This design was run with a modified .lib file in place of the original IHP SG13G2 PDK's. Gate delays, capacitances and power were changed (see the excerpt below), so these are not the results of the original IHP SG13G2. The PDK's .lef, .gds and wire RC files are unchanged.

### src/rtl/adc_sampler.sv
// ADC front end: syncs JA, block-averages samples on a fixed tick and raises a ready/ack flag.
// Average lands one edge after the last tick and the rest/active flags one edge later; an unacked average gets overwritten and sets sticky overrun.
module adc_sampler #(
   parameter int          SAMPLE_DIV = 500,
   parameter int          LOG2_AVG   = 3,
   parameter logic [7:0]  HI_THRESH  = 8'd160,
   parameter logic [7:0]  LO_THRESH  = 8'd96,
   parameter int          HOLD       = 2
) (
   input  logic       clock,
   input  logic       ctrl_reset,
   input  logic [7:0] JA,
   input  logic       rd_ack,
   output logic [7:0] adc_avg,
   output logic       adc_ready,
   output logic       overrun,
   output logic       rest,
   output logic       active
);

   localparam int DW = $clog2(SAMPLE_DIV);
   localparam int CW = (LOG2_AVG > 0) ? LOG2_AVG : 1;
   localparam int AW = 8 + LOG2_AVG;
   localparam int HW = $clog2(HOLD + 1);

   localparam logic [DW-1:0] DIV_LAST  = DW'(SAMPLE_DIV - 1);
   localparam logic [CW-1:0] CNT_LAST  = CW'((1 << LOG2_AVG) - 1);
   localparam logic [HW-1:0] HOLD_LAST = HW'(HOLD - 1);

   localparam logic [1:0] WARMUP = 2'd0;
   localparam logic [1:0] REST   = 2'd1;
   localparam logic [1:0] ACTIVE = 2'd2;

   logic [7:0]    ja_m_q, ja_s_q;
   logic [DW-1:0] div_q, div_d;
   logic [CW-1:0] cnt_q, cnt_d;
   logic [AW-1:0] acc_q, acc_d;
   logic [7:0]    avg_q, avg_d;
   logic          ready_q, ready_d;
   logic          ovr_q, ovr_d;
   logic          new_avg_q, new_avg_d;
   logic [1:0]    state_q, state_d;
   logic [HW-1:0] hold_q, hold_d;
   logic          rest_q, rest_d;
   logic          active_q, active_d;

   logic          tick;
   logic          block_done;
   logic          ack;
   logic [AW-1:0] sum;

   assign tick       = (div_q == DIV_LAST);
   assign block_done = tick && (cnt_q == CNT_LAST);
   assign ack        = rd_ack && ready_q;
   assign sum        = acc_q + AW'(ja_s_q);

   always_comb begin
      div_d     = tick ? '0 : div_q + DW'(1);
      cnt_d     = cnt_q;
      acc_d     = acc_q;
      avg_d     = avg_q;
      ready_d   = ready_q;
      ovr_d     = ovr_q;
      new_avg_d = block_done;
      if (tick) begin
         cnt_d = (cnt_q == CNT_LAST) ? '0 : cnt_q + CW'(1);
         acc_d = sum;
      end
      if (block_done) begin
         acc_d   = '0;
         avg_d   = sum[LOG2_AVG +: 8];
         ready_d = 1'b1;
         // An ack in the same cycle consumes the old value, so it is not an overrun.
         if (ack)
            ovr_d = 1'b0;
         else if (ready_q)
            ovr_d = 1'b1;
      end else if (ack) begin
         ready_d = 1'b0;
         ovr_d   = 1'b0;
      end
   end

   always_comb begin
      state_d = state_q;
      hold_d  = hold_q;
      if (new_avg_q) begin
         case (state_q)
            WARMUP: begin
               state_d = (avg_q >= HI_THRESH) ? ACTIVE : REST;
               hold_d  = '0;
            end
            REST: begin
               if (avg_q >= HI_THRESH) begin
                  if (hold_q == HOLD_LAST) begin
                     state_d = ACTIVE;
                     hold_d  = '0;
                  end else begin
                     hold_d = hold_q + HW'(1);
                  end
               end else begin
                  hold_d = '0;
               end
            end
            ACTIVE: begin
               if (avg_q <= LO_THRESH) begin
                  if (hold_q == HOLD_LAST) begin
                     state_d = REST;
                     hold_d  = '0;
                  end else begin
                     hold_d = hold_q + HW'(1);
                  end
               end else begin
                  hold_d = '0;
               end
            end
            default: begin
               state_d = WARMUP;
               hold_d  = '0;
            end
         endcase
      end
      rest_d   = (state_d == REST);
      active_d = (state_d == ACTIVE);
   end

   always_ff @(posedge clock) begin
      if (ctrl_reset) begin
         ja_m_q    <= '0;
         ja_s_q    <= '0;
         div_q     <= '0;
         cnt_q     <= '0;
         acc_q     <= '0;
         avg_q     <= '0;
         ready_q   <= 1'b0;
         ovr_q     <= 1'b0;
         new_avg_q <= 1'b0;
         state_q   <= WARMUP;
         hold_q    <= '0;
         rest_q    <= 1'b0;
         active_q  <= 1'b0;
      end else begin
         ja_m_q    <= JA;
         ja_s_q    <= ja_m_q;
         div_q     <= div_d;
         cnt_q     <= cnt_d;
         acc_q     <= acc_d;
         avg_q     <= avg_d;
         ready_q   <= ready_d;
         ovr_q     <= ovr_d;
         new_avg_q <= new_avg_d;
         state_q   <= state_d;
         hold_q    <= hold_d;
         rest_q    <= rest_d;
         active_q  <= active_d;
      end
   end

   assign adc_avg   = avg_q;
   assign adc_ready = ready_q;
   assign overrun   = ovr_q;
   assign rest      = rest_q;
   assign active    = active_q;

endmodule

### config.mk
export PLATFORM = ihp-sg13g2
export DESIGN_NAME = adc_sampler
export DESIGN_NICKNAME = d
export VERILOG_FILES = /design/src/rtl/adc_sampler.sv
export SDC_FILE = /design/constraint.sdc
export NUM_CORES = 1
export LEC_CHECK = 0
export BUFFER_PORTS_ARGS = -buffer_cell sg13g2_buf_4
export CAP_MARGIN = 20
export CELL_PAD_IN_SITES_DETAIL_PLACEMENT = 1
export CELL_PAD_IN_SITES_GLOBAL_PLACEMENT = 1
export CORE_ASPECT_RATIO = 0.75
export CORE_MARGIN = 24
export CORE_UTILIZATION = 48
export DETAILED_ROUTE_END_ITERATION = 10
export GPL_ROUTABILITY_DRIVEN = 1
export LIB_FILES = /design/modified/sg13g2_stdcell_typ_1p20V_25C.lib
export PLACE_DENSITY_LB_ADDON = 0.08
export SYNTH_ARGS = -nofsm -noshare
export SYNTH_HDL_FRONTEND = slang
export SYNTH_SLANG_ARGS = --single-unit
### constraint.sdc
create_clock -name clock -period 1.8 [get_ports clock]
set_clock_uncertainty 0.2 [all_clocks]
set_input_delay 0.09 -clock clock [delete_from_list [all_inputs] [get_ports clock]]
set_output_delay 0.09 -clock clock [all_outputs]
set_load 0.01 [all_outputs]
### ihp-sg13g2_excerpts/config.mk
# From ihp-sg13g2/config.mk (excerpt)
# The design's config.mk overrides what is set with ?=.
export DONT_USE_CELLS += \
sg13g2_lgcp_1 \
sg13g2_sighold \
sg13g2_slgcp_1 \
sg13g2_dfrbp_2
export CORE_MARGIN ?= 17.5
export PLACE_DENSITY ?= 0.65
export MIN_ROUTING_LAYER    ?= Metal2
export MAX_ROUTING_LAYER    ?= Metal5
### ihp-sg13g2_excerpts/tech.lef
# From ihp-sg13g2/lef/sg13g2_tech.lef (excerpt)
LAYER Metal2
  TYPE ROUTING ;
  DIRECTION VERTICAL ;
  PITCH 0.48 ;
  WIDTH 0.20 ;
END Metal2
LAYER Metal3
  TYPE ROUTING ;
  DIRECTION HORIZONTAL ;
  PITCH 0.42 ;
  WIDTH 0.20 ;
END Metal3
LAYER Metal4
  TYPE ROUTING ;
  DIRECTION VERTICAL ;
  PITCH 0.48 ;
  WIDTH 0.20 ;
END Metal4
LAYER Metal5
  TYPE ROUTING ;
  DIRECTION HORIZONTAL ;
  PITCH 0.42 ;
  WIDTH 0.20 ;
END Metal5
# From ihp-sg13g2/lef/sg13g2_stdcell.lef (excerpt)
SITE CoreSite
  CLASS CORE ;
  SIZE 0.48 BY 3.78 ;
END CoreSite
### ihp-sg13g2_excerpts/setRC.tcl
# From ihp-sg13g2/setRC.tcl (excerpt)
# Resistance in kohm and capacitance in pF, per um of wire. Final timing uses extracted values instead.
set_layer_rc -layer Metal2 -resistance 2.53519E-03 -capacitance 1.69121E-04
set_layer_rc -layer Metal3 -resistance 1.54329E-03 -capacitance 1.82832E-04
set_layer_rc -layer Metal4 -resistance 6.31424E-04 -capacitance 1.66454E-04
set_layer_rc -layer Metal5 -resistance 6.84051E-04 -capacitance 8.57431E-05
set_wire_rc -signal -resistance 2.07259E-03 -capacitance 1.73072E-04
set_wire_rc -clock -resistance 2.48603E-03 -capacitance 1.44812E-04
### ihp-sg13g2_excerpts/modified/cells.lib
/* modified .lib: these are not the original PDK's values */
/* An excerpt, not the whole library; the values are the modified ones that the flow read. It holds,
   for a selection of cell families, the type with the most instances after synthesis of run 1. Some
   cells of the worst setup path after layout of run 1 are included. Some of that path's arcs have
   their delay table, with only the index points near the path's slews and loads. Where several
   tables fit an arc's edges, the slowest sets its delay; tables that set no delay on this path are
   left out. Further tables are examples, with their first few index points only. Other cells,
   attributes and tables are omitted. */
/* /design/modified/sg13g2_stdcell_typ_1p20V_25C.lib (modified) */
library (sg13g2_stdcell_typ_1p20V_25C) {
  delay_model : table_lookup;
  capacitive_load_unit (1,pf);
  leakage_power_unit : "1pW";
  time_unit : "1ns";
  voltage_unit : "1V";
  nom_voltage : 1.2;
  power_lut_template (POWER_7x7ds1) {
    variable_1 : input_transition_time;
    variable_2 : total_output_net_capacitance;
  }
  lu_table_template (TIMING_DELAY_7x7ds1) {
    variable_1 : input_net_transition;
    variable_2 : total_output_net_capacitance;
  }
  power_lut_template (passive_POWER_7x1ds1) {
    variable_1 : input_transition_time;
  }
  cell (sg13g2_a21oi_1) {
    area : 9.072;
    cell_leakage_power : 202.624;
    pin (Y) {
      direction : "output";
      function : "!((A1*A2)+B1)";
      max_capacitance : 0.3;
    }
    pin (A1) {
      direction : "input";
      capacitance : 0.00388796;
    }
    pin (A2) {
      direction : "input";
      capacitance : 0.00393384;
    }
    pin (B1) {
      direction : "input";
      capacitance : 0.00371299;
    }
  }
  cell (sg13g2_a22oi_1) {
    area : 10.8486;
    pin (Y) {
      direction : "output";
      function : "!((A1*A2)+(B1*B2))";
      max_capacitance : 0.3;
      timing () {
        related_pin : "A1";
        timing_sense : negative_unate;
        timing_type : combinational;
        when : "(A2 * B1)";
        cell_fall (TIMING_DELAY_7x7ds1) {
          index_1 ("0.0966, 0.174");
          index_2 ("0.001, 0.0234");
          values ( \
            "0.060869, 0.145367", \
            "0.0771734, 0.175295" \
          );
        }
      }
    }
    pin (A1) {
      direction : "input";
      capacitance : 0.00400366;
    }
    pin (A2) {
      direction : "input";
      capacitance : 0.00399344;
    }
    pin (B1) {
      direction : "input";
      capacitance : 0.00391885;
    }
    pin (B2) {
      direction : "input";
      capacitance : 0.00388985;
    }
  }
  cell (sg13g2_and2_1) {
    area : 9.072;
    cell_leakage_power : 217.424;
    pin (X) {
      direction : "output";
      function : "(A*B)";
      max_capacitance : 0.3;
      timing () {
        related_pin : "A";
        timing_sense : positive_unate;
        timing_type : combinational;
        cell_rise (TIMING_DELAY_7x7ds1) {
          index_1 ("0.0186, 0.0966, 0.174");
          index_2 ("0.001, 0.0234, 0.039");
          values ( \
            "0.0609937, 0.124275, 0.164482", \
            "0.0906082, 0.154785, 0.194922", \
            "0.110042, 0.174979, 0.215324" \
          );
        }
      }
    }
    pin (A) {
      direction : "input";
      capacitance : 0.00353416;
    }
    pin (B) {
      direction : "input";
      capacitance : 0.00352521;
    }
  }
  cell (sg13g2_buf_1) {
    area : 7.2576;
    cell_leakage_power : 175.404;
    pin (X) {
      direction : "output";
      function : "A";
      max_capacitance : 0.3;
      timing () {
        related_pin : "A";
        timing_sense : positive_unate;
        timing_type : combinational;
        cell_rise (TIMING_DELAY_7x7ds1) {
          index_1 ("0.0186, 0.0966");
          index_2 ("0.001, 0.0234, 0.039");
          values ( \
            "0.0397607, 0.092252, 0.127113", \
            "0.0663794, 0.119382, 0.1543" \
          );
        }
      }
    }
    pin (A) {
      direction : "input";
      capacitance : 0.00242183;
    }
  }
  cell (sg13g2_dfrbpq_1) {
    area : 48.9888;
    cell_leakage_power : 1179.29;
    pin (Q) {
      direction : "output";
      function : "IQ";
      max_capacitance : 0.3;
      timing () {
        related_pin : "CLK";
        timing_sense : non_unate;
        timing_type : rising_edge;
        cell_rise (TIMING_DELAY_7x7ds1) {
          index_1 ("0.0186, 0.0966");
          index_2 ("0.001, 0.0234, 0.039");
          values ( \
            "0.189138, 0.268083, 0.320495", \
            "0.234598, 0.314239, 0.366792" \
          );
        }
      }
    }
    pin (CLK) {
      direction : "input";
      capacitance : 0.00290816;
      internal_power () {
        rise_power (passive_POWER_7x1ds1) {
          index_1 ("0.0186, 0.0966, 0.174");
          values ( \
            "0.0176749, 0.0170568, 0.017099" \
          );
        }
      }
    }
    pin (D) {
      direction : "input";
      capacitance : 0.0014906;
    }
    pin (RESET_B) {
      direction : "input";
      capacitance : 0.00534099;
    }
    ff (IQ,IQN) {
      clear : "RESET_B'";
      clocked_on : "CLK";
      next_state : "D";
    }
  }
  cell (sg13g2_inv_1) {
    area : 5.4432;
    cell_leakage_power : 97.655;
    pin (Y) {
      direction : "output";
      function : "!(A)";
      max_capacitance : 0.3;
      timing () {
        related_pin : "A";
        timing_sense : negative_unate;
        timing_type : combinational;
        cell_rise (TIMING_DELAY_7x7ds1) {
          index_1 ("0.0186, 0.0966");
          index_2 ("0.001, 0.0234");
          values ( \
            "0.0183026, 0.0755582", \
            "0.0354517, 0.113367" \
          );
        }
      }
    }
    pin (A) {
      direction : "input";
      capacitance : 0.00378503;
    }
  }
  cell (sg13g2_mux2_1) {
    area : 18.144;
    cell_leakage_power : 293.143;
    pin (X) {
      direction : "output";
      function : "(!S*A0)+(S*A1)";
      max_capacitance : 0.3;
      timing () {
        related_pin : "S";
        timing_sense : negative_unate;
        timing_type : combinational;
        when : "(A0 * !A1)";
        cell_fall (TIMING_DELAY_7x7ds1) {
          index_1 ("0.0966, 0.174, 0.3294");
          index_2 ("0.001, 0.0234, 0.039");
          values ( \
            "0.192631, 0.266557, 0.307156", \
            "0.216458, 0.290251, 0.331017", \
            "0.250636, 0.324535, 0.365188" \
          );
        }
      }
    }
    pin (A0) {
      direction : "input";
      capacitance : 0.00342008;
    }
    pin (A1) {
      direction : "input";
      capacitance : 0.00354807;
    }
    pin (S) {
      direction : "input";
      capacitance : 0.00621188;
    }
  }
  cell (sg13g2_nand2_1) {
    area : 7.2576;
    cell_leakage_power : 154.367;
    pin (Y) {
      direction : "output";
      function : "!(A*B)";
      max_capacitance : 0.3;
      timing () {
        related_pin : "A";
        timing_sense : negative_unate;
        timing_type : combinational;
        cell_rise (TIMING_DELAY_7x7ds1) {
          index_1 ("0.0186, 0.0966, 0.174");
          index_2 ("0.001, 0.0234");
          values ( \
            "0.0231724, 0.0885975", \
            "0.0445797, 0.132103", \
            "0.0552629, 0.166574" \
          );
        }
      }
    }
    pin (A) {
      direction : "input";
      capacitance : 0.00291479;
    }
    pin (B) {
      direction : "input";
      capacitance : 0.0030079;
    }
  }
  cell (sg13g2_nor2_1) {
    area : 7.2576;
    cell_leakage_power : 103.654;
    pin (Y) {
      direction : "output";
      function : "!(A+B)";
      max_capacitance : 0.3;
      internal_power () {
        related_pin : "B";
        rise_power (POWER_7x7ds1) {
          index_1 ("0.0186, 0.0966, 0.174");
          index_2 ("0.001, 0.0234, 0.039");
          values ( \
            "0.00281261, 0.00333868, 0.00334184", \
            "0.00270757, 0.00301975, 0.00306447", \
            "0.0029016, 0.0029919, 0.00301587" \
          );
        }
      }
    }
    pin (A) {
      direction : "input";
      capacitance : 0.00294946;
    }
    pin (B) {
      direction : "input";
      capacitance : 0.00283149;
    }
  }
  cell (sg13g2_nor4_2) {
    area : 21.7728;
    pin (Y) {
      direction : "output";
      function : "!(A+B+C+D)";
      max_capacitance : 0.6;
      timing () {
        related_pin : "A";
        timing_sense : negative_unate;
        timing_type : combinational;
        cell_rise (TIMING_DELAY_7x7ds1) {
          index_1 ("0.0186, 0.0966, 0.174");
          index_2 ("0.001, 0.0468, 0.078");
          values ( \
            "0.0889632, 0.308891, 0.456395", \
            "0.109328, 0.329696, 0.47773", \
            "0.122651, 0.345323, 0.493525" \
          );
        }
      }
    }
    pin (A) {
      direction : "input";
      capacitance : 0.00558611;
    }
    pin (B) {
      direction : "input";
      capacitance : 0.00554565;
    }
    pin (C) {
      direction : "input";
      capacitance : 0.0055019;
    }
    pin (D) {
      direction : "input";
      capacitance : 0.00536795;
    }
  }
  cell (sg13g2_o21ai_1) {
    area : 9.072;
    cell_leakage_power : 181.095;
    pin (Y) {
      direction : "output";
      function : "!((A1+A2)*B1)";
      max_capacitance : 0.3;
      timing () {
        related_pin : "A2";
        timing_sense : negative_unate;
        timing_type : combinational;
        cell_rise (TIMING_DELAY_7x7ds1) {
          index_1 ("0.0186, 0.0966, 0.174");
          index_2 ("0.0234, 0.039, 0.0648");
          values ( \
            "0.175255, 0.262226, 0.405897", \
            "0.204114, 0.29137, 0.435137", \
            "0.232304, 0.319915, 0.463714" \
          );
        }
      }
      internal_power () {
        related_pin : "B1";
        rise_power (POWER_7x7ds1) {
          index_1 ("0.0186, 0.0966");
          index_2 ("0.001, 0.0234");
          values ( \
            "0.00315884, 0.00411675", \
            "0.00287277, 0.00367651" \
          );
        }
      }
    }
    pin (A1) {
      direction : "input";
      capacitance : 0.00397843;
    }
    pin (A2) {
      direction : "input";
      capacitance : 0.00394191;
    }
    pin (B1) {
      direction : "input";
      capacitance : 0.00378736;
    }
  }
  cell (sg13g2_or4_1) {
    area : 14.5152;
    cell_leakage_power : 140.243;
    pin (X) {
      direction : "output";
      function : "(A+B+C+D)";
      max_capacitance : 0.3;
      timing () {
        related_pin : "A";
        timing_sense : positive_unate;
        timing_type : combinational;
        cell_rise (TIMING_DELAY_7x7ds1) {
          index_1 ("0.0186, 0.0966, 0.174");
          index_2 ("0.001, 0.0234");
          values ( \
            "0.0695765, 0.141307", \
            "0.113949, 0.185522", \
            "0.144611, 0.217456" \
          );
        }
      }
    }
    pin (A) {
      direction : "input";
      capacitance : 0.00315718;
    }
    pin (B) {
      direction : "input";
      capacitance : 0.00304652;
    }
    pin (C) {
      direction : "input";
      capacitance : 0.00300656;
    }
    pin (D) {
      direction : "input";
      capacitance : 0.00290639;
    }
  }
  cell (sg13g2_tiehi) {
    area : 7.2576;
    cell_leakage_power : 125.423;
    pin (L_HI) {
      direction : "output";
      function : "1";
    }
  }
  cell (sg13g2_xnor2_1) {
    area : 14.5152;
    cell_leakage_power : 368.11;
    pin (Y) {
      direction : "output";
      function : "!(A^B)";
      max_capacitance : 0.3;
      timing () {
        related_pin : "A";
        timing_sense : non_unate;
        timing_type : combinational;
        cell_rise (TIMING_DELAY_7x7ds1) {
          index_1 ("0.0186, 0.0966");
          index_2 ("0.001, 0.0234, 0.039");
          values ( \
            "0.0587478, 0.201328, 0.298455", \
            "0.0884928, 0.23607, 0.333589" \
          );
        }
      }
    }
    pin (A) {
      direction : "input";
      capacitance : 0.00674615;
    }
    pin (B) {
      direction : "input";
      capacitance : 0.00610597;
    }
  }
}
Results with the modified .lib:
== After elaboration in Yosys (flattened, before gate mapping) ==
Cells that the tools add are included.
Word-level totals
  output and inout bits: 12
  input bits: 11
  logic and storage cells: 51
  register bits after elaboration: 56
Cells by class
  mux-type cells: 17
  equal/unequal tests: 7
  add/subtract/negate cells: 4
  $lt $le $gt $ge: 2
  reduce and logical (&&, ||, !) cells: 8
Operators by type and width (number)
  2-bit two-way mux: 9
  11-bit by 8-bit adder with 11-bit output: 1
  9-bit by 1-bit adder with 9-bit output, second input constant: 1
  9-bit == test, second input constant: 1
  8-bit greater-or-equal comparator, second input constant: 1
  8-bit by 7-bit <= comparator with 1-bit output, second input constant: 1
  2-bit by 1-bit == test with 1-bit output, second input constant: 3
  2-bit case mux with 3 select lines: 1
  1-bit two-way mux: 5
  2-bit == test, second input constant: 2
  2-bit case mux with 2 select lines: 1
  2-bit nonzero test: 2
  2-bit OR reduction: 2
  3-bit by 1-bit adder with 3-bit output, second input constant: 1
  3-bit == test, second input constant: 1
  3-bit two-way mux: 1
  2-bit by 1-bit adder with 2-bit output, second input constant: 1
  1-bit logical AND: 2
  2-bit zero test: 1
  2-bit AND reduction: 1

== Longest topological paths before layout ==
Gate-level depths: netlist of run 1.
  depth in word-level cells: 6
  gate-level depth with buffers: 8
  mapped depth without buffers: 6

== Least setup slack after synthesis of run 1 ==
Ideal clock, no wire load.
  path kind: reg2reg
  from: register ja_s_q[1]
  to: register acc_q[7]
  data required time: 1.456 ns
  arrival: 1.176 ns
  period minus slack after synthesis: 1.520 ns
  path slack: 0.280 ns
  path buffers: 0
  library setup time: 0.144 ns
  stages on the path, launching flop included: 7
  path through: dfrbpq_1 a22oi_1 o21ai_1 a221oi_1 nor4_2 mux2_1 mux2_1
On the way
  cells in the longest elaborated chain, start to end: 1
RTL lines
  start, declared: RTL line 34  | logic [7:0] ja_m_q, ja_s_q;
  start signal, assigned: RTL line 144  | ja_s_q <= ja_m_q;
  11-bit by 8-bit adder with 11-bit output: RTL line 55  | assign sum = acc_q + AW'(ja_s_q);
  end signal, assigned: RTL line 133  | acc_q <= '0;
  end signal, assigned: RTL line 147  | acc_q <= acc_d;
  end, declared: RTL line 37  | logic [AW-1:0] acc_q, acc_d;
No other way between the ends.
A chain may end at the register's enable or synchronous reset.

== Worst setup path after layout of run 1 ==
  from: register acc_q[1]
  to: register acc_q[7]
On the way
  cells in the longest elaborated chain, start to end: 1
RTL lines (RTL line)
  11-bit by 8-bit adder with 11-bit output: 55
No other way between the ends.

== Cells and area after synthesis of run 1, for the excerpt's cell types ==
Cells by type
  dfrbpq_1: number 56, area 2743.4 sq um
  nor2_1: number 46, area 333.8 sq um
  o21ai_1: number 19, area 172.4 sq um
  nand2_1: number 18, area 130.6 sq um
  a21oi_1: number 15, area 136.1 sq um
  inv_1: number 15, area 81.6 sq um
  and2_1: number 13, area 117.9 sq um
  xnor2_1: number 10, area 145.2 sq um
  buf_1: number 10, area 72.6 sq um
  mux2_1: number 7, area 127.0 sq um
  a22oi_1: number 5, area 54.2 sq um
  or4_1: number 4, area 58.1 sq um
  nor4_2: number 1, area 21.8 sq um
  tiehi: number 1, area 7.3 sq um
  other types (19): number 107, area 1181.2 sq um
  total: number 327, area 5383.1 sq um

== Cell delays on the worst setup path of the routed design of run 1 ==
Loads are pin plus wire capacitance. Wire resistance can move a delay away from a plain table lookup.
Start of the path
  path kind: reg2reg
  clock arrival at the launching flip-flop: 0.1852 ns
Arc by arc
  dfrbpq_1: arc CLK to Q, transitions rise to rise, wire delay to the input 0.0000 ns, input transition 0.0430 ns, load 0.0245 pF, arc delay 0.2860 ns, arrival at the output 0.4711 ns
  a22oi_1: arc A1 to Y, transitions rise to fall, wire delay to the input 0.0002 ns, input transition 0.1273 ns, load 0.0168 pF, arc delay 0.1307 ns, arrival at the output 0.6020 ns
  o21ai_1: arc A2 to Y, transitions fall to rise, wire delay to the input 0.0002 ns, input transition 0.1046 ns, load 0.0243 pF, arc delay 0.2120 ns, arrival at the output 0.8143 ns
  a221oi_1: arc A1 to Y, transitions rise to fall, wire delay to the input 0.0001 ns, input transition 0.2150 ns, load 0.0078 pF, arc delay 0.1276 ns, arrival at the output 0.9420 ns
  nor4_2: arc A to Y, transitions fall to rise, wire delay to the input 0.0001 ns, input transition 0.0980 ns, load 0.0199 pF, arc delay 0.2002 ns, arrival at the output 1.1423 ns
  mux2_1: arc S to X, transitions rise to fall, wire delay to the input 0.0003 ns, input transition 0.1765 ns, load 0.0070 pF, arc delay 0.2366 ns, arrival at the output 1.3792 ns
  mux2_1: arc S to X, transitions fall to rise, wire delay to the input 0.0001 ns, input transition 0.0507 ns, load 0.0024 pF, arc delay 0.1497 ns, arrival at the output 1.5290 ns
End of the path
  arrival: 1.5290 ns
  data required time: 1.6483 ns
  path slack: 0.1192 ns

Results with the modified .lib:
==> results.toml, run 1 <==
[worst_setup_path]
cp-start-kind = "flop"
endpoint_kind = "flop"
worst-path-max-fanout = 5
timing.critical_path.to = "acc_q[7]"
worst_path_class_setup = "reg -> reg"
critical_path.cell_chain = "a22oi_1 > o21ai_1 > a221oi_1 > nor4_2 > mux2_1 > mux2_1"
worst_path_largest_cell_delay_ns = 0.29
reg2reg_depth = 6
crit_top_cell = "mux2_1"
cp.buffers_inverters = 0
wp_data_required_ns = 1.65
worst_path_max_delay_cell = "dfrbpq_1"
path_delay_family = "compound AO/OA/AOI/OAI gates"
worstReg2RegStart = "acc_q[1]"
worst-r2r-setup-slack_ns = 0.12
critPathLaunch = "acc_q[1]"
worst_ep_arrival_time_ns = 1.53
path_depth = 6
worstReg2RegEnd = "acc_q[7]"

[placed_design]
port_buffers = 22
hpwlAfterDp_um = 7730
routabilityCongestion = 0.483
post-place-cells = 413

[cells_and_area]
post_route_cells_drive_above_1_share_pct = 8.80
layout-area-overhead-vs-synth_pct = 19.6
num_antenna_cells = 0
layoutNonFillerInstCount = 432
finalNetCount = 445

[logic_synthesis]
yosys-top-cells-area = "dfrbpq_1 51%, nor2_1 6.2%, nor2b_1 3.4%"
dominant_cell_by_count_in_the_synthesized_netlist = "dfrbpq_1"
ys_ff_latch = 56
post_synth_most_frequent_cells = "56 x dfrbpq_1, 46 x nor2_1, 20 x nor2b_1"
post_synth_inst_count = 327
ys_seq_area_share_pct = 51.0
synth_largest_area_cell = "dfrbpq_1"
synth.yosys.warnings = 1
syn-cell-area_um2 = 5380
syn_area_per_cell_um2 = 16.5
synth.distinct_cells = 33
yosys_most_used_dff = "dfrbpq_1"
yosys.area.top_type_share_pct = 51.0

[hold_path]
hold_path_startpoint = "ja_m_q[5]"
timing.hold.worst.class = "reg -> reg"

[outcome]
outcome = "finished clean"

[sta]
tightestPinTransition_ns = 0.234
timing_hold_violations_final = 0
grt_setup_unrepaired = "false"
number_of_max_fanout_violations_in_the_final_report = 0
fin_crit_ns = 1.68
timing.final.crit_share_pct = 93.4
max_freq_ghz = 0.595
setup_viol = 0
maxSlewHeadroom_pct = 90.7
setup_tns_ns = 0
final-max-slew-violation-count = 0

[floorplanning]
floorplan.initialDensity_pct = 50.8
num_rows = 23
die-area_um2 = 23800
core_area_um2 = 10600
die_y_um = 140
top_level_ports = 23
taps = 0
dieWidth_um = 170

[clocking]
ctsHtreeMaxLevel = 3
cts_root_buf = "buf_4"
cts_num_sinks = 56
tritoncts = "done"
clock_insertion_delay_at_the_later_pin_of_the_skew_report_ns = 0.19
clk_path_buf_depth = 2
cts_made_buffers = 9
clk_transition_reported_paths_ns = 0.04

[pwr]
sw_frac_of_total_pct = 10.2
power.internal_w = 0.00296
power_switching_w = 0.000337
comb_power_share_pct = 3.2
power.clock.fraction_pct = 13.9
seqPwrFrac_pct = 82.9
vdd.ir_drop.worst_mv = 3.79
power.leakage_nw = 505
power_density_nw_per_um2 = 512

[detailed_routing]
antenna_left = 0
drt-total-wl_um = 10200
drt_via_density = 5.87
route.detailed.wl_per_inst_um = 23.6
metal2_wl_um = 5420
post-route-drc-count = 0
drt_first_pass_iters = 4
route.vias.total = 2535
initialDrtViolationCount = 165
routed-wl-metal4_um = 247
metal3_wirelength_from_detailed_routing_um = 4550

[global_route]
first_pass_grt_wire_length_um = 16900
maximum_number_of_pins_on_one_net_before_global_route_repair = 9
globalRouteTotalUtil_pct = 6.12
overall_overflow_remaining_after_global_route = 0
initial_antenna_violation_count = 0
via_count_of_the_first_global_routing_pass = 2683

[job]
cap_violations = 0
stage by stage:
stage          utilization, %  power [W]  cell area (um^2)  setup WS, ns  hold WS (ns)
6_report                 60.7    0.00330              6440         0.119        0.0906
5_1_grt                  60.7    0.00337              6440        0.0111        0.0971
4_1_cts                  60.7    0.00331              6440        0.0720        0.0927
3_5_place_dp             57.9    0.00285              6140        0.0958        0.0278
3_3_place_gp             57.9    0.00285              6140         0.181        0.0265
2_1_floorplan               -    0.00282              5780         0.280       -0.0235
logic make-up (layout without fill, tap and decap cells):
family          after synthesis  count (layout)  synth area share, %
mux                           7               7                 2.36
buf+inv                      29              79                 3.91
compound gates               52              52                 10.0
other cells                   1              56                0.135
simple gates                163             163                 27.5
flops                        56              56                 51.0
xor+xnor                     19              19                 5.12
worst min path at each step:
| stage | to | slack (ns) | depth (start not counted) |
|---|---|---|---|
| finish | ja_s_q[5] | 0.09 | 1 |
| detailed placement | ja_m_q[4] | 0.03 | 2 |
| floorplan | ja_m_q[0] | -0.02 | 1 |
| global placement | ja_m_q[4] | 0.03 | 2 |
| global route | ja_s_q[3] | 0.1 | 1 |
| CTS | ja_s_q[3] | 0.09 | 1 |
layout by cell type, fill, tap and decap left out, types with 2 or more instances in the layout:
master / n
and4_1: 4
nand4_1: 9
and2_1: 12
buf_1: 22
a21oi_1: 15
dfrbpq_1: 56
a21o_1: 6
and3_1: 4
or4_1: 4
nor3_1: 14
xnor2_1: 10
mux2_1: 7
nor2b_1: 20
nand2b_1: 3
o21ai_1: 19
nor2_1: 46
nand3_1: 15
nor4_1: 6
inv_1: 15
nand2_1: 18
a221oi_1: 6
xor2_1: 9
buf_4: 31
dlygate4sd3_1: 10
or2_1: 2
tiehi: 56
a22oi_1: 5
routing by layer:
layer / up-vias / part of all wire (%) / track usage [%]
Metal5: - / 0 / 0
Metal4: 0 / 2.4 / 0.0377
Metal3: 55 / 45 / 9.59
Metal2: 1148 / 53 / 15.5
Metal1: 1332 / - / -
registers in the layout, indices dropped and copies added (netlist names):
| signal | flops |
|---|---|
| ja_s_q | 8 |
| adc_avg | 8 |
| cnt_q | 3 |
| rest | 1 |
| ja_m_q | 8 |
| adc_ready | 1 |
| div_q | 9 |
| overrun | 1 |
| new_avg_q | 1 |
| acc_q | 11 |
| active | 1 |
| hold_q | 2 |
| state_q | 2 |
worst reg2reg max path: stages, from the launching register on:
cell and delay, ns:
dfrbpq_1 0.29, a22oi_1 0.13, o21ai_1 0.21, a221oi_1 0.13, nor4_2 0.20, mux2_1 0.24, mux2_1 0.15
power by group through the flow:
stage	logic, W	registers (W)	clock network (W)
3_5_place_dp	0.0000878	0.00277	0
2_1_floorplan	0.0000602	0.00276	0
4_1_cts	0.000102	0.00273	0.000476
3_3_place_gp	0.0000855	0.00276	0
5_1_grt	0.000118	0.00273	0.000522
6_report	0.000106	0.00273	0.000459
layout make-up:
cell class,instances,area [um^2]
clock buffers,9,131
multi-input cells,241,2430
tie cells,56,406
inverters,15,81.6
fillers,713,4160
flip-flops and latches,56,2740
repair buffers,55,651
what timing repair did:
item	in CTS	in global routing
gates resized for setup	0	2
setup endpoints to repair	0	2
hold buffers	10	0
setup buffers	0	0
hold endpoints to repair	13	0
No activity file was read; power rests on OpenSTA's default activity.
==> inputs of run 2 (changes only) <==
--- a/config.mk
+++ b/config.mk
@@ -5,13 +5,14 @@
 export SDC_FILE = /design/constraint.sdc
 export NUM_CORES = 1
 export LEC_CHECK = 0
+export ABC_AREA = 1
 export BUFFER_PORTS_ARGS = -buffer_cell sg13g2_buf_4
 export CAP_MARGIN = 20
 export CELL_PAD_IN_SITES_DETAIL_PLACEMENT = 1
 export CELL_PAD_IN_SITES_GLOBAL_PLACEMENT = 1
 export CORE_ASPECT_RATIO = 0.75
 export CORE_MARGIN = 24
-export CORE_UTILIZATION = 48
+export CORE_UTILIZATION = 47
 export DETAILED_ROUTE_END_ITERATION = 10
 export GPL_ROUTABILITY_DRIVEN = 1
 export LIB_FILES = /design/modified/sg13g2_stdcell_typ_1p20V_25C.lib
Results with the modified .lib:
==> results.toml, run 2 <==
[logic_synthesis]
yosys-top-cells-area = "dfrbpq_1 59%, nor2_1 8.1%, nor2b_1 4.5%"
post_synth_inst_count = 277
post_synth_most_frequent_cells = "56 x dfrbpq_1, 52 x nor2_1, 26 x inv_1"
syn-cell-area_um2 = 4670
ys_seq_area_share_pct = 58.7
ys_ff_latch = 56
dominant_cell_by_count_in_the_synthesized_netlist = "dfrbpq_1"
yosys.area.top_type_share_pct = 58.7
synth_largest_area_cell = "dfrbpq_1"
synth.distinct_cells = 28
yosys_most_used_dff = "dfrbpq_1"
syn_area_per_cell_um2 = 16.9
synth.yosys.warnings = 1

[worst_setup_path]
cp-start-kind = "flop"
worstReg2RegEnd = "adc_avg[4]"
worst_ep_arrival_time_ns = 1.40
worst-r2r-setup-slack_ns = 0.23
worst_path_class_setup = "reg -> reg"
worstReg2RegStart = "div_q[0]"
worst-path-max-fanout = 5
wp_data_required_ns = 1.63
reg2reg_depth = 8
endpoint_kind = "flop"

[sta]
final-max-slew-violation-count = 0
tightestPinTransition_ns = 0.249
final.setup.worst_slack_ns = 0.229
maxSlewHeadroom_pct = 90.1
number_of_max_fanout_violations_in_the_final_report = 0
setup_tns_ns = 0
fin_crit_ns = 1.57
setup_viol = 0
max_freq_ghz = 0.636
grt_setup_unrepaired = "false"
timing.final.crit_share_pct = 87.3
timing_hold_violations_final = 0

[detailed_routing]
route.detailed.wl_per_inst_um = 21.3
route.vias.total = 1938
drt-total-wl_um = 8010
initialDrtViolationCount = 58
drt_via_density = 5.15
drt_first_pass_iters = 6
post-route-drc-count = 0
antenna_left = 0

[placed_design]
detailedPlace.worstSlack_ns = 0.233
routabilityCongestion = 0.492
hpwlAfterDp_um = 6210
port_buffers = 22

[pwr]
power.leakage_nw = 475
power.internal_w = 0.00295
sw_frac_of_total_pct = 9.52
comb_power_share_pct = 2.7
power_density_nw_per_um2 = 573
power.clock.fraction_pct = 13.8
vdd.ir_drop.worst_mv = 12.1
power_switching_w = 0.000311
power.total_w = 0.00327
seqPwrFrac_pct = 83.6

[clocking]
cts_made_buffers = 9
clk_transition_reported_paths_ns = 0.04
clock_insertion_delay_at_the_later_pin_of_the_skew_report_ns = 0.19
cts_num_sinks = 56
clk_path_buf_depth = 2
cts_root_buf = "buf_4"
tritoncts = "done"
ctsHtreeMaxLevel = 3

[hold_path]
hold-path-endpoint = "ja_s_q[5]"
hold_depth = 1
hold_path_startpoint = "ja_m_q[5]"
timing.hold.worst.class = "reg -> reg"

[cells_and_area]
finalNetCount = 389
post_route_cells_drive_above_1_share_pct = 14.1
layout-area-overhead-vs-synth_pct = 21.9
filler_cell_count = 629
top_register = "acc_q"
largest_register_ff_count = 11
biggestRegsByFlops = "acc_q: 11 flops, div_q: 9 flops"
final_cell_mix = "56 x dfrbpq_1, 56 x tiehi, 52 x nor2_1, 31 x buf_4, 26 x inv_1"
num_antenna_cells = 0

[global_route]
via_count_of_the_first_global_routing_pass = 2157
initial_antenna_violation_count = 0
maximum_number_of_pins_on_one_net_before_global_route_repair = 9
first_pass_grt_wire_length_um = 13200
globalRouteTotalUtil_pct = 5.37
overall_overflow_remaining_after_global_route = 0

[floorplanning]
dieWidth_um = 163
core_area_um2 = 9540
die-area_um2 = 21900
die_y_um = 134
taps = 0
num_rows = 22
floorplan.initialDensity_pct = 49.0
top_level_ports = 23

[job]
cap_violations = 0

[outcome]
outcome = "finished clean"
-- run 2: cell types whose count changed in the layout (fill, tap and decap cells not counted), sizes merged, moves of 6 or more --
| cell | delta |
|---|---|
| mux2 | -7 |
| buf | -14 |
| xnor2 | -8 |
| inv | +13 |
| nand3 | -11 |
| nor3 | +8 |
| a221oi | -6 |
| nor2b | +6 |
| nand4 | -9 |
| nor2 | +10 |
| and2 | -7 |
-- run 2: per-stage QoR --
stage	hold WS [ns]	std cells	area [um^2]	util, %
after floorplan	-0.0235	332	5070	-
after global placement	0.0256	357	5400	56.6
after detailed placement	0.0268	357	5400	56.6
after CTS	0.0878	376	5700	59.7
after global routing	0.0980	376	5700	59.7
final	0.0833	376	5700	59.7
-- run 2: how the worst max path moves through the flow --
stage	to	from	slack [ns]
3_3_place_gp	adc_avg[4]	div_q[0]	0.26
3_5_place_dp	adc_avg[4]	div_q[0]	0.23
4_1_cts	adc_avg[4]	div_q[0]	0.20
5_1_grt	adc_avg[4]	div_q[0]	0.08
2_1_floorplan	acc_q[3]	div_q[4]	0.50
6_report	adc_avg[4]	div_q[0]	0.23
-- run 2: timing repair --
item / 4_1_cts / 5_1_grt
endpoints found under the hold margin: 29 / 0
setup endpoints to repair: 0 / 0
setup buffers: 0 / 0
hold buffers: 10 / 0
gates resized for setup: 0 / 0
-- run 2: metal layers --
metal   routed length [um]  vias up  global-route usage, %
Metal5                   0        -                      0
Metal4                 115        0                      0
Metal3                3440       19                   8.39
Metal2                4450      845                   13.7
Metal1                   -     1074                      -
-- run 2: power groups by stage --
stage | Sequential [W] | Clock [W] | Combinational (W)
2_1_floorplan | 0.00276 | 0 | 0.0000512
3_3_place_gp | 0.00276 | 0 | 0.0000692
3_5_place_dp | 0.00276 | 0 | 0.0000705
4_1_cts | 0.00273 | 0.000465 | 0.0000850
5_1_grt | 0.00273 | 0.000507 | 0.0000976
6_report | 0.00273 | 0.000449 | 0.0000876
-- run 2: worst max-delay path, stage by stage, from the launching register on --
cell and delay [ns]:
dfrbpq_1 0.26, nand2_2 0.09, nor4_2 0.12, nand2_2 0.10
inv_2 0.05, and3_1 0.11, nand3_1 0.22, buf_1 0.15
o21ai_1 0.09
-- run 2: cell type report --
type / instances / area, um^2 / area share (%)
inverter: 28 / 160 / 2.80
tie: 56 / 406 / 7.14
multi-input combinational: 186 / 1710 / 30.0
timing repair buffer: 41 / 548 / 9.62
sequential: 56 / 2740 / 48.2
clock buffer: 9 / 131 / 2.29
-- run 2: cell families after synthesis --
kind of cell | Yosys count | share of synthesized area (%)
compound gates | 40 | 8.00
xor+xnor | 7 | 2.17
buf+inv | 34 | 4.58
flops | 56 | 58.7
other cells | 1 | 0.155
simple gates | 139 | 26.4
==> inputs of run 3 (changes only) <==
--- a/config.mk
+++ b/config.mk
@@ -10,9 +10,9 @@
 export CAP_MARGIN = 20
 export CELL_PAD_IN_SITES_DETAIL_PLACEMENT = 1
 export CELL_PAD_IN_SITES_GLOBAL_PLACEMENT = 1
-export CORE_ASPECT_RATIO = 0.75
+export CORE_ASPECT_RATIO = 1.75
 export CORE_MARGIN = 24
-export CORE_UTILIZATION = 47
+export CORE_UTILIZATION = 51
 export DETAILED_ROUTE_END_ITERATION = 10
 export GPL_ROUTABILITY_DRIVEN = 1
 export LIB_FILES = /design/modified/sg13g2_stdcell_typ_1p20V_25C.lib
==> constraint.sdc (replaced) <==
create_clock -name clock -period 1.9 [get_ports clock]
set_clock_uncertainty 0.2 [all_clocks]
set_input_delay 0.095 -clock clock [delete_from_list [all_inputs] [get_ports clock]]
set_output_delay 0.095 -clock clock [all_outputs]
set_load 0.01 [all_outputs]
Results with the modified .lib:
==> results.toml, run 3 (synthesis results as in run 2) <==
[detailed_routing]
initialDrtViolationCount = 72
antenna_left = 0
route.vias.total = 1891
metal2_wl_um = 5000
drt-total-wl_um = 7590
drt_first_pass_iters = 4
metal3_wirelength_from_detailed_routing_um = 2500
route.detailed.wl_per_inst_um = 20.2
top_signal_layer_used = "Metal4"
post-route-drc-count = 0
routed-wl-metal4_um = 91
drt_via_density = 5.03

[clocking]
clk_transition_reported_paths_ns = 0.04
clk_path_buf_depth = 2
clock_insertion_delay_at_the_later_pin_of_the_skew_report_ns = 0.18
cts_root_buf = "buf_4"
cts_made_buffers = 9
tritoncts = "done"
ctsHtreeMaxLevel = 3
cts_num_sinks = 56

[cells_and_area]
top_register = "acc_q"
biggestRegsByFlops = "acc_q: 11 flops, div_q: 9 flops"
layoutNonFillerInstCount = 376
layout-area-overhead-vs-synth_pct = 21.9
largest_register_ff_count = 11
finalCoreUtilization_pct = 65.4
finalNetCount = 389
post_route_cells_drive_above_1_share_pct = 14.1
final_cell_mix = "56 x dfrbpq_1, 56 x tiehi, 52 x nor2_1, 31 x buf_4, 26 x inv_1"
num_antenna_cells = 0
filler_cell_count = 596
final_area_um2 = 5700

[hold_path]
hold_depth = 1
timing.hold.worst.class = "reg -> reg"

[floorplanning]
core_area_um2 = 8710
die_y_um = 175
die-area_um2 = 21000
num_rows = 32
taps = 0
floorplan.initialDensity_pct = 53.6
top_level_ports = 23
dieWidth_um = 120

[worst_setup_path]
endpoint_kind = "flop"
reg2reg_depth = 11
worst_path_largest_cell_delay_ns = 0.25
worst_path_class_setup = "reg -> reg"
cp-start-kind = "flop"
critical_path.cell_chain = "nand2_2 > nor2_1 > nand3_1 > buf_1 > nor2_2 > nand2_2 > nor2_2 > nor2_2 > buf_1 > o21ai_1 > a21oi_1"
wp_data_required_ns = 1.74
worst-path-max-fanout = 8
worst_ep_arrival_time_ns = 1.37
worst_path_max_delay_cell = "dfrbpq_1"
crit_top_cell = "nor2_2"

[sta]
setup_viol = 0
final.setup.worst_slack_ns = 0.370
timing_hold_violations_final = 0
setup_tns_ns = 0
grt_setup_unrepaired = "false"
final-max-slew-violation-count = 0
tightestPinTransition_ns = 0.196
timing.final.crit_share_pct = 80.5
maxSlewHeadroom_pct = 92.2
number_of_max_fanout_violations_in_the_final_report = 0
fin_crit_ns = 1.53
max_freq_ghz = 0.654

[placed_design]
post-place-cells = 357
hpwlAfterDp_um = 5980
routabilityCongestion = 0.503
placed_cell_area_um2 = 5400
detailedPlace.worstSlack_ns = 0.404
port_buffers = 22

[global_route]
first_pass_grt_wire_length_um = 12900
initial_antenna_violation_count = 0
maximum_number_of_pins_on_one_net_before_global_route_repair = 9
globalRouteTotalUtil_pct = 5.58
overall_overflow_remaining_after_global_route = 0
via_count_of_the_first_global_routing_pass = 2076

[pwr]
vdd.ir_drop.worst_mv = 5.32
power.leakage_nw = 349
power_density_nw_per_um2 = 542

[job]
cap_violations = 0

[outcome]
outcome = "finished clean"
## run 3: metrics by stage
step	power, W	hold WS (ns)
2_1_floorplan	0.00266	-0.0185
3_3_place_gp	0.00268	0.0296
3_5_place_dp	0.00268	0.0323
4_1_cts	0.00310	0.0896
5_1_grt	0.00315	0.0975
6_report	0.00309	0.0906
## run 3: report_power, final
part | internal (W) | total (W) | switching [W]
Combinational | 0.0000416 | 0.0000839 | 0.0000423
Sequential | 0.00258 | 0.00259 | 0.00000586
Clock | 0.000179 | 0.000417 | 0.000238
Total | 0.00280 | 0.00309 | 0.000286
## run 3: what timing repair did
item | CTS | global route
hold buffers | 10 | 0
endpoints found under the hold margin | 16 | 0
resized for setup | 0 | 0
setup buffers | 0 | 0
## run 3: cell type report
cell class / instances / area (um^2) / area share [%]
multi-input cells: 186 / 1710 / 30.0
inverters: 28 / 160 / 2.80
clock buffers: 9 / 131 / 2.29
tie cells: 56 / 406 / 7.14
flip-flops and latches: 56 / 2740 / 48.2
repair buffers: 41 / 548 / 9.62
## run 3: worst max-delay path, delay by kind of cell (launching register included)
family,cells,cell delay [ns]
buf+inv,2,0.27
simple gates,7,0.56
compound gates,2,0.10
flops,1,0.25
## run 3: path summary, 6_finish.rpt
kind                   from   endpoint  slack (ns)
setup reg to reg   div_q[0]   acc_q[5]        0.37
hold / removal    ja_m_q[3]  ja_s_q[3]        0.09
setup / recovery   div_q[0]   acc_q[5]        0.37
hold reg to reg   ja_m_q[3]  ja_s_q[3]        0.09
## run 3: per-layer routing
metal	track usage, %	up-vias
Metal1	-	1085
Metal3	6.80	10
Metal5	0	-
Metal4	0	0
Metal2	16.5	796
